--- src/rtl/atm_authenticator.sv ---
// ATM account core: per-account PIN/balance registers, combinational
// authentication, and one-cycle-latency command execution with lockout.
module atm_authenticator #(
    parameter int NUM_ACCOUNTS = 10,
    parameter int INIT_BALANCE = 500,
    parameter int MAX_TRIES    = 3
) (
    input  logic        clk,
    input  logic        rst,
    input  logic [3:0]  acc_num,
    input  logic [15:0] pin,
    input  logic [15:0] new_pin,
    input  logic [31:0] amount,
    input  logic [2:0]  operation,
    input  logic        op_valid,
    output logic [3:0]  acc_index,
    output logic        acc_found,
    output logic        acc_auth,
    output logic [31:0] balance,
    output logic        success,
    output logic        done
);
    localparam int FW = $clog2(MAX_TRIES + 1);

    typedef enum logic [2:0] {
        OP_BALANCE  = 3'd1,
        OP_WITHDRAW = 3'd2,
        OP_DEPOSIT  = 3'd3,
        OP_CHANGE   = 3'd4
    } op_e;

    logic [31:0]   bal_reg    [NUM_ACCOUNTS];
    logic [15:0]   pin_reg    [NUM_ACCOUNTS];
    logic [FW-1:0] fail_reg   [NUM_ACCOUNTS];
    logic          locked_reg [NUM_ACCOUNTS];

    logic [31:0] balance_reg, balance_next;
    logic        success_reg, success_next;
    logic        done_reg;

    logic [3:0]  idx;
    logic        pin_ok;
    logic        cmd_accept;
    logic [31:0] stored_bal;
    logic [32:0] dep_sum;
    logic        wr_bal, wr_pin, inc_fail, clr_fail;
    logic [31:0] new_bal;

    // Out-of-range accounts map to entry 0 so array reads stay in bounds.
    assign acc_found  = 32'(acc_num) < NUM_ACCOUNTS;
    assign idx        = acc_found ? acc_num : 4'd0;
    assign acc_index  = idx;
    assign pin_ok     = (pin == pin_reg[idx]);
    assign acc_auth   = acc_found && !locked_reg[idx] && pin_ok;
    assign stored_bal = bal_reg[idx];
    assign dep_sum    = {1'b0, stored_bal} + {1'b0, amount};
    assign cmd_accept = op_valid && (operation >= 3'd1) && (operation <= 3'd4);

    always_comb begin
        success_next = 1'b0;
        balance_next = 32'd0;
        wr_bal       = 1'b0;
        wr_pin       = 1'b0;
        inc_fail     = 1'b0;
        clr_fail     = 1'b0;
        new_bal      = stored_bal;
        if (cmd_accept && acc_found && !locked_reg[idx]) begin
            if (!pin_ok) begin
                inc_fail = 1'b1;
            end else begin
                clr_fail = 1'b1;
                case (operation)
                    OP_BALANCE: begin
                        success_next = 1'b1;
                        balance_next = stored_bal;
                    end
                    OP_WITHDRAW: begin
                        balance_next = stored_bal;
                        if (amount <= stored_bal) begin
                            new_bal      = stored_bal - amount;
                            wr_bal       = 1'b1;
                            success_next = 1'b1;
                            balance_next = new_bal;
                        end
                    end
                    OP_DEPOSIT: begin
                        balance_next = stored_bal;
                        if (!dep_sum[32]) begin
                            new_bal      = dep_sum[31:0];
                            wr_bal       = 1'b1;
                            success_next = 1'b1;
                            balance_next = new_bal;
                        end
                    end
                    OP_CHANGE: begin
                        wr_pin       = 1'b1;
                        success_next = 1'b1;
                        balance_next = stored_bal;
                    end
                    default: ;
                endcase
            end
        end
    end

    genvar gi;
    generate
        for (gi = 0; gi < NUM_ACCOUNTS; gi++) begin : g_acct
            logic hit;
            assign hit = acc_found && (32'(idx) == gi);
            always_ff @(posedge clk) begin
                if (rst) begin
                    bal_reg[gi]    <= 32'(INIT_BALANCE);
                    pin_reg[gi]    <= 16'(gi * 16'h1111);
                    fail_reg[gi]   <= '0;
                    locked_reg[gi] <= 1'b0;
                end else if (hit) begin
                    if (wr_bal)   bal_reg[gi]  <= new_bal;
                    if (wr_pin)   pin_reg[gi]  <= new_pin;
                    if (clr_fail) fail_reg[gi] <= '0;
                    if (inc_fail) begin
                        fail_reg[gi] <= fail_reg[gi] + 1'b1;
                        if (32'(fail_reg[gi]) + 1 >= MAX_TRIES) locked_reg[gi] <= 1'b1;
                    end
                end
            end
        end
    endgenerate

    // Result registers hold their value between commands; done is a pulse.
    always_ff @(posedge clk) begin
        if (rst) begin
            balance_reg <= 32'd0;
            success_reg <= 1'b0;
            done_reg    <= 1'b0;
        end else begin
            done_reg <= op_valid;
            if (op_valid) begin
                balance_reg <= balance_next;
                success_reg <= success_next;
            end
        end
    end

    assign balance = balance_reg;
    assign success = success_reg;
    assign done    = done_reg;
endmodule

--- config.mk ---
export PLATFORM = ihp-sg13g2
export DESIGN_NAME = atm_authenticator
export DESIGN_NICKNAME = d
export VERILOG_FILES = /design/src/rtl/atm_authenticator.sv
export SDC_FILE = /design/constraint.sdc
export NUM_CORES = 1
export LEC_CHECK = 0
export BUFFER_PORTS_ARGS = -buffer_cell sg13g2_buf_2
export CORE_ASPECT_RATIO = 2
export CORE_MARGIN = 35
export CORE_UTILIZATION = 55
export CTS_BUF_LIST = sg13g2_buf_8
export DETAILED_ROUTE_END_ITERATION = 12
export PLACE_DENSITY = 0.75
export SLEW_MARGIN = 0
export SYNTH_ARGS = -nofsm -noshare
export SYNTH_HDL_FRONTEND = slang
export SYNTH_SLANG_ARGS = --single-unit
--- constraint.sdc ---
create_clock -name clk -period 6 [get_ports clk]
set_input_delay 1.2 -clock clk [delete_from_list [all_inputs] [get_ports clk]]
set_output_delay 1.2 -clock clk [all_outputs]
set_load 0.03 [all_outputs]
Word level (Yosys, flattened, before mapping)
Memory sizes are Yosys's and may differ from the RTL's. Index checks and enable logic that the tools add are counted.

Bits in registers: 34. Bits in writable memories: 510. Input bits: 74. Output and inout bits: 40. Word-level logic and storage cells: 376. Memories kept: 4.

Add/subtract/negate cells: 22. Magnitude comparators: 14. Eq/ne operators: 14. Muxes and demuxes: 250. Bitwise gates (word level): 50. Reductions and logical operators: 19.

Memory list: bal_reg (depth 10, width 32, read ports 1, clocked after Yosys merged registers in 0, wr ports 10, line 32) `logic [31:0] bal_reg [NUM_ACCOUNTS];`; pin_reg (depth 10, width 16, read ports 1, clocked after Yosys merged registers in 0, wr ports 10, line 33) `logic [15:0] pin_reg [NUM_ACCOUNTS];`; fail_reg (depth 10, width 2, read ports 10, clocked after Yosys merged registers in 0, wr ports 10, line 34) `logic [FW-1:0] fail_reg [NUM_ACCOUNTS];`; locked_reg (depth 10, width 1, read ports 1, clocked after Yosys merged registers in 0, wr ports 10, line 35) `logic locked_reg [NUM_ACCOUNTS];`.

Operators by type and width (number): 32-bit 2-to-1 mux (16); 1-bit 2-to-1 mux (199); 16-bit 2-to-1 mux (10); 32-bit case mux with 3 select lines (1); 32-bit case mux with 2 select lines (1); 1-bit bitwise OR (50); 2-bit 2-to-1 mux (20); 32-bit by 32-bit adder with 33-bit output (1); 32-bit <= comparator (1); 32-bit subtractor (1); 2-bit by 1-bit adder with 3-bit output, second input constant (10); 3-bit by 2-bit >= comparator with 1-bit output, second input constant (10); 2-bit by 1-bit adder with 2-bit output, second input constant (10); 16-bit == test (1); 4-bit by 3-bit == test with 1-bit output, second input constant (4); 1-bit logical AND (16); 4-bit by 2-bit == test with 1-bit output, second input constant (2); 4-bit == test, second input constant (2); 3-bit by 2-bit == test with 1-bit output, second input constant (2); 4-bit by 1-bit == test with 1-bit output, second input constant (1); 4-bit zero test (1); 4-bit < comparator, second input constant (1); 4-bit 2-to-1 mux (1); 3-bit by 1-bit == test with 1-bit output, second input constant (1); 7 further kinds (7).

Depth between registers and ports, before layout
Gate-level depths: netlist (run 1). An unclocked memory read counts as a cell.

Depth after elaboration: 13. Gate-level depth with buffers: 31. Mapped depth without buffers: 17.

Worst setup path before layout (run 1)
Ideal clock, no wire load.

Path type: input -> output. Start point: in acc_num[3]. End point: out acc_auth. Arrival time: 3.063 ns. Data required time: 4.800 ns. Slack: 1.737 ns. Cell stages on the path: 14. Buffers on the path: 6. Cells stage by stage: buf_16 -> nor2b_2 -> buf_8 -> buf_4 -> buf_2 -> buf_1 -> mux2_1 -> mux2_1 -> a221oi_1 -> xor2_1 -> nand4_1 -> nor4_1 -> buf_2 -> and2_1.

Longest elaborated chain between the ends: 6. Elaborated cells between the ends (all ways): 8. Those cells by class: order compare (1); eq/ne (1); mux (1); reduce/logical (3); memory (2).

Ends and longest elaborated chain: start, declared (line 10) `input logic [3:0] acc_num,`; branches (longest 5 deep; another with memory 10 x 16 bit); 1-bit logical AND (*) (line 54) `assign acc_auth = acc_found && !locked_reg[idx] && pin_ok;`; end, declared (line 18) `output logic acc_auth,`.

Every way passes the cells marked *.

==> results.yml, run 1 <==
layout:
  antennaDiodeCount: 0
  fillCellCount: 5952
  multi_input_area_sq_um: 27730
  num-nets-final: 4822
  fin_area_sq_um: 66680
  drive_above_1_share: 0.06410
  syn_to_final_growth_pct: 10.01
  seq_area_sq_um: 26650
  largest_reg_flops: 320
  final_core_utilization: 0.6122
worst_setup_path:
  r2r_cells: 20
  r2r_start: "bal_reg[7][17]"
  critical_path.max_fanout: 8
  r2r_end: "bal_reg[4][9]"
  worst_setup_path_start_kind: "primary input"
  r2r_setup_slack_ns: 1.75
  crit_arrival_ns: 5.95
  cp.required_ns: 6.22
  path_class: "in2reg"
  worst_setup_path_end_kind: "flip-flop"
detailed_routing:
  wl_per_cell_um: 33.02
  drt-initial-drc-count: 2932
  viasPerCell: 6.807
  vias: 32390
  drc: 0
  drt_wl_total_mm: 157.1
  antenna_left: 0
  dr.pass1.iters: 5
placement:
  place_congestion: 0.5625
  post_dp_cell_area_sq_um: 64390
  dpl.hpwl_mm: 128.0
  numPortBuffers: 113
synthesis:
  syn-cell-area_sq_um: 60610
  ys_types: 43
  postSynthAreaPerCell_sq_um: 15.42
  ys_warn_count: 19
  synth_seq_cells: 544
  syn_inst: 3931
  seq_area_frac_synth: 0.4397
cts:
  clk_path_buf_depth: 3
  hold_buffers: 0
  htree_num_levels: 4
  cts_sinks: 544
  clk_pin_slew_worst_paths_ns: 0.04
  numCtsBuffers: 85
  cts_tree: "built"
  clockRootBuffer: "buf_8"
  post_cts_resized: 0
  cts_setup_buffers: 0
  clock_latency_ns: 0.37
grt:
  grt_pass1_wl_mm: 226.9
  grt_overflow: 0
  metal4_usage: 0.03003
  grt_pass1_vias: 29350
  grt_max_degree: 17
  top_usage_layer: "Metal2"
  grtUsagemetal3: 0.1483
  antenna_found_initial: 0
  track_usage: 0.1209
  use_metal2: 0.3267
floorplanning:
  tap_cells: 0
  start_util: 0.5565
  die-area_sq_um: 164400
  boundaryPins: 114
  core_sq_um: 108900
  die_w_um: 304.7
  rows: 123
  die_y_um: 539.5
timing:
  min_period_ns: 5.735
  worstMarginPinSlew_ns: 0.5961
  finalHoldViolCount: 0
  fmax_mhz: 174.4
  maxSlewHeadroom: 0.7623
  min_period_over_period: 0.9558
  drv_slew: 0
  rsz0062_at_grt: "no"
  final-setup-viol-count: 0
  finClkSkew_ns: 0.01693
  drv_fanout: 1
power_and_ir_drop:
  vdd.ir_drop.worst_uv: 5007
  switchingPower_mw: 1.336
  pwr-share-seq: 0.642
  p_leak_nw: 2910
  power_frac_comb: 0.069
  power_density_nw_per_um2: 112.0
  swShare: 0.1789
  internal-power_mw: 6.130
  power.share.clock: 0.289
status:
  violations: "fanout limit"
  status: "finished with violations"
flow_run:
  drv_cap: 0
min_path:
  min_path_cells: 2
  min_path_type: "reg2reg"
  min_from: "bal_reg[6][15]"
  holdPathEnd: "bal_reg[6][15]"
==> layer usage <==
layer   vias to the layer above  wire (um)
Metal1                    15280          -
Metal2                    15020      78900
Metal3                     2041      55650
Metal4                       47      22280
Metal5                        -        266
==> Yosys cell counts (all sizes together) <==
| library cell | count | share of area |
|---|---|---|
| xor2 | 13 | 0.0031 |
| or3 | 14 | 0.0029 |
| mux4 | 1 | 0.00063 |
| or4 | 13 | 0.0031 |
| or2 | 23 | 0.0035 |
| mux2 | 160 | 0.048 |
| nand3 | 367 | 0.055 |
| and3 | 23 | 0.0048 |
| nor4 | 18 | 0.0036 |
| nand2 | 376 | 0.045 |
| a22oi | 74 | 0.013 |
| nor2 | 182 | 0.022 |
| a221oi | 113 | 0.027 |
| o21ai | 489 | 0.073 |
| and2 | 87 | 0.013 |
| nor3 | 151 | 0.023 |
| and4 | 12 | 0.0029 |
| a21oi | 358 | 0.055 |
| a21o | 79 | 0.017 |
| buf | 483 | 0.092 |
| nand2b | 88 | 0.013 |
| tiehi | 1 | 0.00012 |
| nor2b | 45 | 0.0069 |
| xnor2 | 57 | 0.014 |
| inv | 117 | 0.011 |
| dfrbpq | 544 | 0.44 |
| nand4 | 23 | 0.0041 |
| nand3b | 20 | 0.0042 |
==> final cells by class <==
type	count	area share
Multi-Input combinational cell	2786	0.4158
Sequential cell	544	0.3997
Timing Repair Buffer	670	0.08093
Tie cell	544	0.05921
Clock buffer	97	0.03431
Inverter	117	0.01001
==> metrics by stage <==
| step | hold slack [ns] | worst slack, ns | cells | TNS [ns] | total power, mW |
|---|---|---|---|---|---|
| floorplan | 0.2618 | 1.737 | 4474 | 0 | 5.210 |
| global placement | 0.2743 | 0.02880 | 4661 | 0 | 5.337 |
| detailed placement | 0.2794 | -0.007053 | 4661 | -0.02122 | 5.339 |
| CTS | 0.2890 | 0.4069 | 4758 | 0 | 7.445 |
| global route | 0.2968 | 0.04545 | 4758 | 0 | 7.633 |
| finish | 0.2858 | 0.2655 | 4758 | 0 | 7.469 |
==> logic make-up (layout without fill, tap and decap cells) <==
logic type | count (synthesis) | count (layout) | share of synthesized area
simple gates | 1442 | 1442 | 0.2070
compound gates | 1113 | 1113 | 0.1852
buf+inv | 600 | 884 | 0.1027
flops | 544 | 544 | 0.4397
mux | 161 | 161 | 0.04853
xor+xnor | 70 | 70 | 0.01676
other cells | 1 | 544 | 0.0001197
==> power by group through the flow <==
stage	registers (mW)	logic (mW)	clock network, mW
6_report	4.80	0.512	2.16
5_1_grt	4.79	0.554	2.29
4_1_cts	4.80	0.496	2.15
3_5_place_dp	4.85	0.494	0
3_3_place_gp	4.84	0.492	0
2_1_floorplan	4.85	0.361	0
==> cells in the final DEF (no fill, tap or decap), drive strengths merged, types with 88 or more instances in the layout <==
master and instances:
nand2b 88, a221oi 113, nand3 367, tiehi 544, nand2 376, dfrbpq 544, a21oi 358, nor3 151
buf 767, nor2 182, inv 117, mux2 160, o21ai 489
==> critical path: stages <==
cell,delay [ns]
buf_2,0.11
buf_1,0.18
nand3b_1,0.26
buf_1,0.28
buf_1,0.24
nand2b_1,0.13
nand4_1,0.21
a21oi_1,0.36
xnor2_1,0.30
nor4_1,0.26
and4_1,0.26
o21ai_1,0.13
and4_1,0.20
a21o_1,0.20
a21oi_1,0.27
o21ai_1,0.22
nor2_1,0.32
buf_2,0.21
nand2_1,0.08
buf_1,0.16
buf_1,0.20
o21ai_1,0.15
==> worst max path at each step <==
stage | cells after the start | to | startpoint
2_1_floorplan | 14 | acc_auth | acc_num[3]
3_3_place_gp | 24 | bal_reg[0][13] | acc_num[0]
3_5_place_dp | 23 | bal_reg[9][7] | acc_num[0]
4_1_cts | 23 | bal_reg[9][7] | acc_num[0]
5_1_grt | 23 | bal_reg[9][7] | acc_num[0]
6_report | 22 | bal_reg[4][9] | acc_num[3]
Power figures use the tool's default switching activity.
==> inputs of run 2 (changes only) <==
Settings changed: BUFFER_PORTS_ARGS -buffer_cell sg13g2_buf_2 to unset, DONT_BUFFER_PORTS set to 1, PLACE_DENSITY 0.75 to 0.74.
==> run 2 against run 1 <==
Compared with the run above:
- the run still ends with fanout limit unresolved
- critical endpoint is now bal_reg[1][30]
- routed wire length down 1.9%
- flip-flop and latch count unchanged
- total power down 1.4%
- highest routed layer unchanged
- final cell count down 4.9%
==> results.yml, run 2 (synthesis gave the netlist of run 1 again) <==
status:
  status: "finished with violations"
  violations: "fanout limit"
timing:
  fmax_mhz: 178.4
  maxSlewHeadroom: 0.6956
  min_period_ns: 5.606
  final-setup-viol-count: 0
  final.setup.tns_ns: 0
  drv_slew: 0
  drv_fanout: 1
  finalHoldViolCount: 0
  finClkSkew_ns: 0.01359
  worstMarginPinSlew_ns: 0.7632
  min_period_over_period: 0.9343
  rsz0062_at_grt: "no"
power_and_ir_drop:
  power_frac_comb: 0.055
  p_leak_nw: 3009
  vdd.ir_drop.worst_uv: 12930
  pwr-share-seq: 0.652
  power_density_nw_per_um2: 113.5
  swShare: 0.1712
  power.share.clock: 0.293
  internal-power_mw: 6.102
  switchingPower_mw: 1.261
  fin_total_pwr_mw: 7.366
floorplanning:
  rows: 123
  die_w_um: 304.7
  tap_cells: 0
  die-area_sq_um: 164400
  boundaryPins: 114
  die_y_um: 539.5
  core_sq_um: 108900
  start_util: 0.5565
detailed_routing:
  drt-initial-drc-count: 2869
  dr.pass1.iters: 5
  dr_wl_metal3_mm: 56.25
  viasPerCell: 6.954
  antenna_left: 0
  dr_wl_metal4_mm: 19.47
  vias: 31450
  drc: 0
  wl_metal2_mm: 78.23
  wl_per_cell_um: 34.07
  drt_wl_total_mm: 154.1
cts:
  clockRootBuffer: "buf_8"
  clock_latency_ns: 0.37
  htree_num_levels: 4
  clk_pin_slew_worst_paths_ns: 0.03
  hold_buffers: 0
  clk_path_buf_depth: 3
  cts_tree: "built"
  cts_setup_buffers: 0
  post_cts_resized: 0
  numCtsBuffers: 85
  cts_sinks: 544
worst_setup_path:
  path_cells: "o21ai_1 > buf_1 > a21o_1 > nand3_1 > a221oi_1 > xnor2_1 > nor4_1 > and4_1 > o21ai_1 > and4_1 > a21o_1 > a21oi_1 > o21ai_1 > buf_2 > buf_1 > nor3_1 > buf_1 > mux2_1"
  critical_path.max_fanout: 61
  crit_arrival_ns: 5.85
  worst_setup_path_start_kind: "primary input"
  critPathLaunch: "acc_num[1]"
  r2r_start: "bal_reg[6][25]"
  path_class: "in2reg"
  worst_setup_path_end_kind: "flip-flop"
  slowest_stage: "a221oi_1"
  cpPeakStageDelay_ns: 0.51
  cp.required_ns: 6.24
grt:
  track_usage: 0.1187
  grt_overflow: 0
  grt_pass1_vias: 28280
  grt_pass1_wl_mm: 223.6
  grt_max_degree: 225
  antenna_found_initial: 0
layout:
  drive_above_1_share: 0.04864
  final_cells: 4523
  num-nets-final: 4587
  largest_reg_flops: 320
  antennaDiodeCount: 0
  syn_to_final_growth_pct: 7.116
  final_cell_mix: "dfrbpq_1, tiehi, o21ai_1"
  fillCellCount: 5966
  final_core_utilization: 0.5961
placement:
  dp_cells: 4426
  place_congestion: 0.5283
  numPortBuffers: 0
  dpl.hpwl_mm: 120.1
min_path:
  min_from: "bal_reg[4][14]"
  min_path_type: "reg2reg"
flow_run:
  drv_cap: 0
==> run 2: power by group through the flow <==
stage                     clock network [mW]  registers [mW]  logic [mW]
after floorplan                            0            4.85       0.361
after global placement                     0            4.85       0.388
after detailed placement                   0            4.85       0.390
after CTS                               2.15            4.80       0.391
after global routing                    2.28            4.80       0.440
final                                   2.16            4.80       0.404
==> run 2: final timing paths <==
kind | slack [ns] | cells past startpoint | endpoint
setup reg to reg | 1.83 | 17 | bal_reg[1][30]
hold / removal | 0.28 | 2 | bal_reg[4][14]
hold reg to reg | 0.28 | 2 | bal_reg[4][14]
setup / recovery | 0.39 | 18 | bal_reg[1][30]
==> run 2: per-layer routing <==
layer | global-route usage | share of wire
Metal5 | 0.00008279 | 0.00096
Metal4 | 0.01848 | 0.13
Metal3 | 0.1517 | 0.37
Metal2 | 0.3242 | 0.51
==> run 2: cell type report <==
class                   count  area (sq um)  share of cell area
multi-input cells        2786         27730              0.4271
flip-flops and latches    544         26650              0.4105
repair buffers            435          3643             0.05612
inverters                 117         667.7             0.01028
clock buffers              97          2288             0.03524
tie cells                 544          3948             0.06081
==> run 2: worst max-delay path, delay by kind of cell <==
kind	cells	cell delay [ns]
simple gates	5	1.28
compound gates	7	1.79
buf+inv	4	1.00
xor+xnor	1	0.32
mux	1	0.21
==> run 2: metrics by stage <==
stage,instance area [sq um],worst slack [ns],hold slack [ns]
floorplan,64550,1.737,0.2618
global placement,62630,0.001281,0.2742
detailed placement,62630,0.07186,0.2800
CTS,64920,0.4730,0.2884
global route,64920,0.06055,0.2979
finish,64920,0.3941,0.2843
==> inputs of run 3 (changes only) <==
Settings changed: CORE_MARGIN 35 to unset, CTS_BUF_LIST sg13g2_buf_8 to sg13g2_buf_8 sg13g2_buf_16.
==> run 3 against run 2 <==
Compared with the run above:
- the flow still finishes with violations (fanout limit)
- die area shrank 17%
- register-to-register slack better by 0.15 ns
- flip-flop and latch count stayed put
- routed wire length is 0.98% lower
- global-route usage rose by 2.5 points
- non-clock buffer count shrank 15
- hold slack is essentially flat
- largest power group unchanged
==> results.yml, run 3 (synthesis gave the netlist of run 1 again) <==
status:
  status: "finished with violations"
  violations: "fanout limit"
timing:
  drv_slew: 0
  drv_fanout: 1
  rsz0062_at_grt: "no"
  finClkSkew_ns: 0.01633
  min_period_over_period: 0.9095
  fmax_mhz: 183.2
  fin_ws_ns: 0.5429
  worstMarginPinSlew_ns: 0.8566
  hold_ws_ns: 0.2839
  min_period_ns: 5.457
  final.setup.tns_ns: 0
  maxSlewHeadroom: 0.6584
  finalHoldViolCount: 0
  final-setup-viol-count: 0
detailed_routing:
  dr.pass1.iters: 5
  dr_wl_metal3_mm: 54.09
  viasPerCell: 6.946
  drc: 0
  highest_layer: "Metal5"
  vias: 31310
  drt-initial-drc-count: 2865
  dr_wl_metal4_mm: 20.59
  antenna_left: 0
  drt_wl_total_mm: 152.6
  wl_metal2_mm: 77.75
  wl_per_cell_um: 33.85
power_and_ir_drop:
  vdd.ir_drop.worst_uv: 4202
  power_density_nw_per_um2: 130.7
  p_leak_nw: 2971
grt:
  grt_max_degree: 225
  track_usage: 0.1434
  grt_overflow: 0
  grt_pass1_vias: 28820
  grt_pass1_wl_mm: 223.3
  antenna_found_initial: 0
cts:
  hold_buffers: 0
  cts_setup_buffers: 0
  clock_latency_ns: 0.34
  cts_sinks: 544
  post_cts_resized: 0
  cts_tree: "built"
  clk_path_buf_depth: 3
  numCtsBuffers: 85
  htree_num_levels: 4
  clockRootBuffer: "buf_16"
  clk_pin_slew_worst_paths_ns: 0.03
floorplanning:
  tap_cells: 0
  core_sq_um: 108900
  die_y_um: 504.5
  boundaryPins: 114
  die-area_sq_um: 136100
  rows: 123
  die_w_um: 269.7
  start_util: 0.5565
layout:
  final_core_utilization: 0.6134
  syn_to_final_growth_pct: 10.22
  antennaDiodeCount: 0
  largest_reg_flops: 320
  final_cell_mix: "dfrbpq_1, tiehi, o21ai_1"
  num-nets-final: 4572
  fin_area_sq_um: 66800
  drive_above_1_share: 0.04437
placement:
  place_ws_ns: 0.2435
  dpl.hpwl_mm: 118.2
  numPortBuffers: 0
  post_dp_cell_area_sq_um: 62400
  place_congestion: 0.6512
worst_setup_path:
  cpPeakStageDelay_ns: 0.39
  crit_arrival_ns: 5.66
  critical_path.max_fanout: 63
  cpMostUsedCell: "buf_1"
  slowest_stage: "a221oi_1"
  cp.required_ns: 6.20
  worst_setup_path_start_kind: "primary input"
  path_class: "in2reg"
  worst_setup_path_end_kind: "flip-flop"
  path_cells: "nor2b_2 > nand2_1 > inv_8 > nor2_1 > buf_2 > buf_2 > a221oi_1 > xnor2_1 > nand3_1 > or2_1 > or4_1 > a221oi_1 > buf_1 > nor2_2 > nand2_1 > buf_8 > buf_1 > a21oi_1 > o21ai_1 > nand4_1 > buf_1 > mux2_1"
min_path:
  min_path_type: "reg2reg"
flow_run:
  drv_cap: 0
## run 3: cell types whose count changed in the layout (fill, tap and decap cells not counted)
cell,change
buf_16,+97
buf_1,+5
buf_2,-14
buf_8,-103
## run 3: where the power goes
| part | total [mW] | internal (mW) | switching (mW) |
|---|---|---|---|
| Sequential | 4.81 | 4.80 | 0.00860 |
| Combinational | 0.408 | 0.122 | 0.286 |
| Clock | 3.51 | 2.34 | 1.16 |
## run 3: final cells by class
cell class                 count  area (sq um)
clock buffer                  97          4400
fill                        5712         42110
inverter                     117         667.7
multi-input combinational   2786         27730
sequential                   544         26650
tie                          544          3948
timing repair buffer         420          3411
## run 3: worst max-delay path, delay by kind of cell
family / cells / cell delay (ns)
buffers and inverters: 7 / 1.12
AOI/OAI and AO/OA: 4 / 0.84
and+or+nand+nor: 9 / 1.88
xor gates and xnor gates: 1 / 0.39
muxes: 1 / 0.16
## run 3: final timing paths
kind                        from        endpoint  slack [ns]  cells after the start
setup reg to reg   bal_reg[9][5]  bal_reg[2][26]        1.98                     19
setup / recovery      acc_num[3]  bal_reg[2][26]        0.54                     22
hold / removal    bal_reg[1][25]  bal_reg[1][25]        0.28                      2
hold reg to reg   bal_reg[1][25]  bal_reg[1][25]        0.28                      2
## run 3: routing by layer
metal / GRT usage / up-vias
Metal5: 0 / -
Metal4: 0.03080 / 29
Metal3: 0.1782 / 1998
Metal2: 0.3880 / 14500
Metal1: - / 14790
## run 3: per-stage QoR
step / power (mW) / cells
floorplan: 5.210 / 4474
global placement: 5.242 / 4411
finish: 8.733 / 4508
CTS: 8.713 / 4508
global route: 8.885 / 4508
detailed placement: 5.244 / 4411
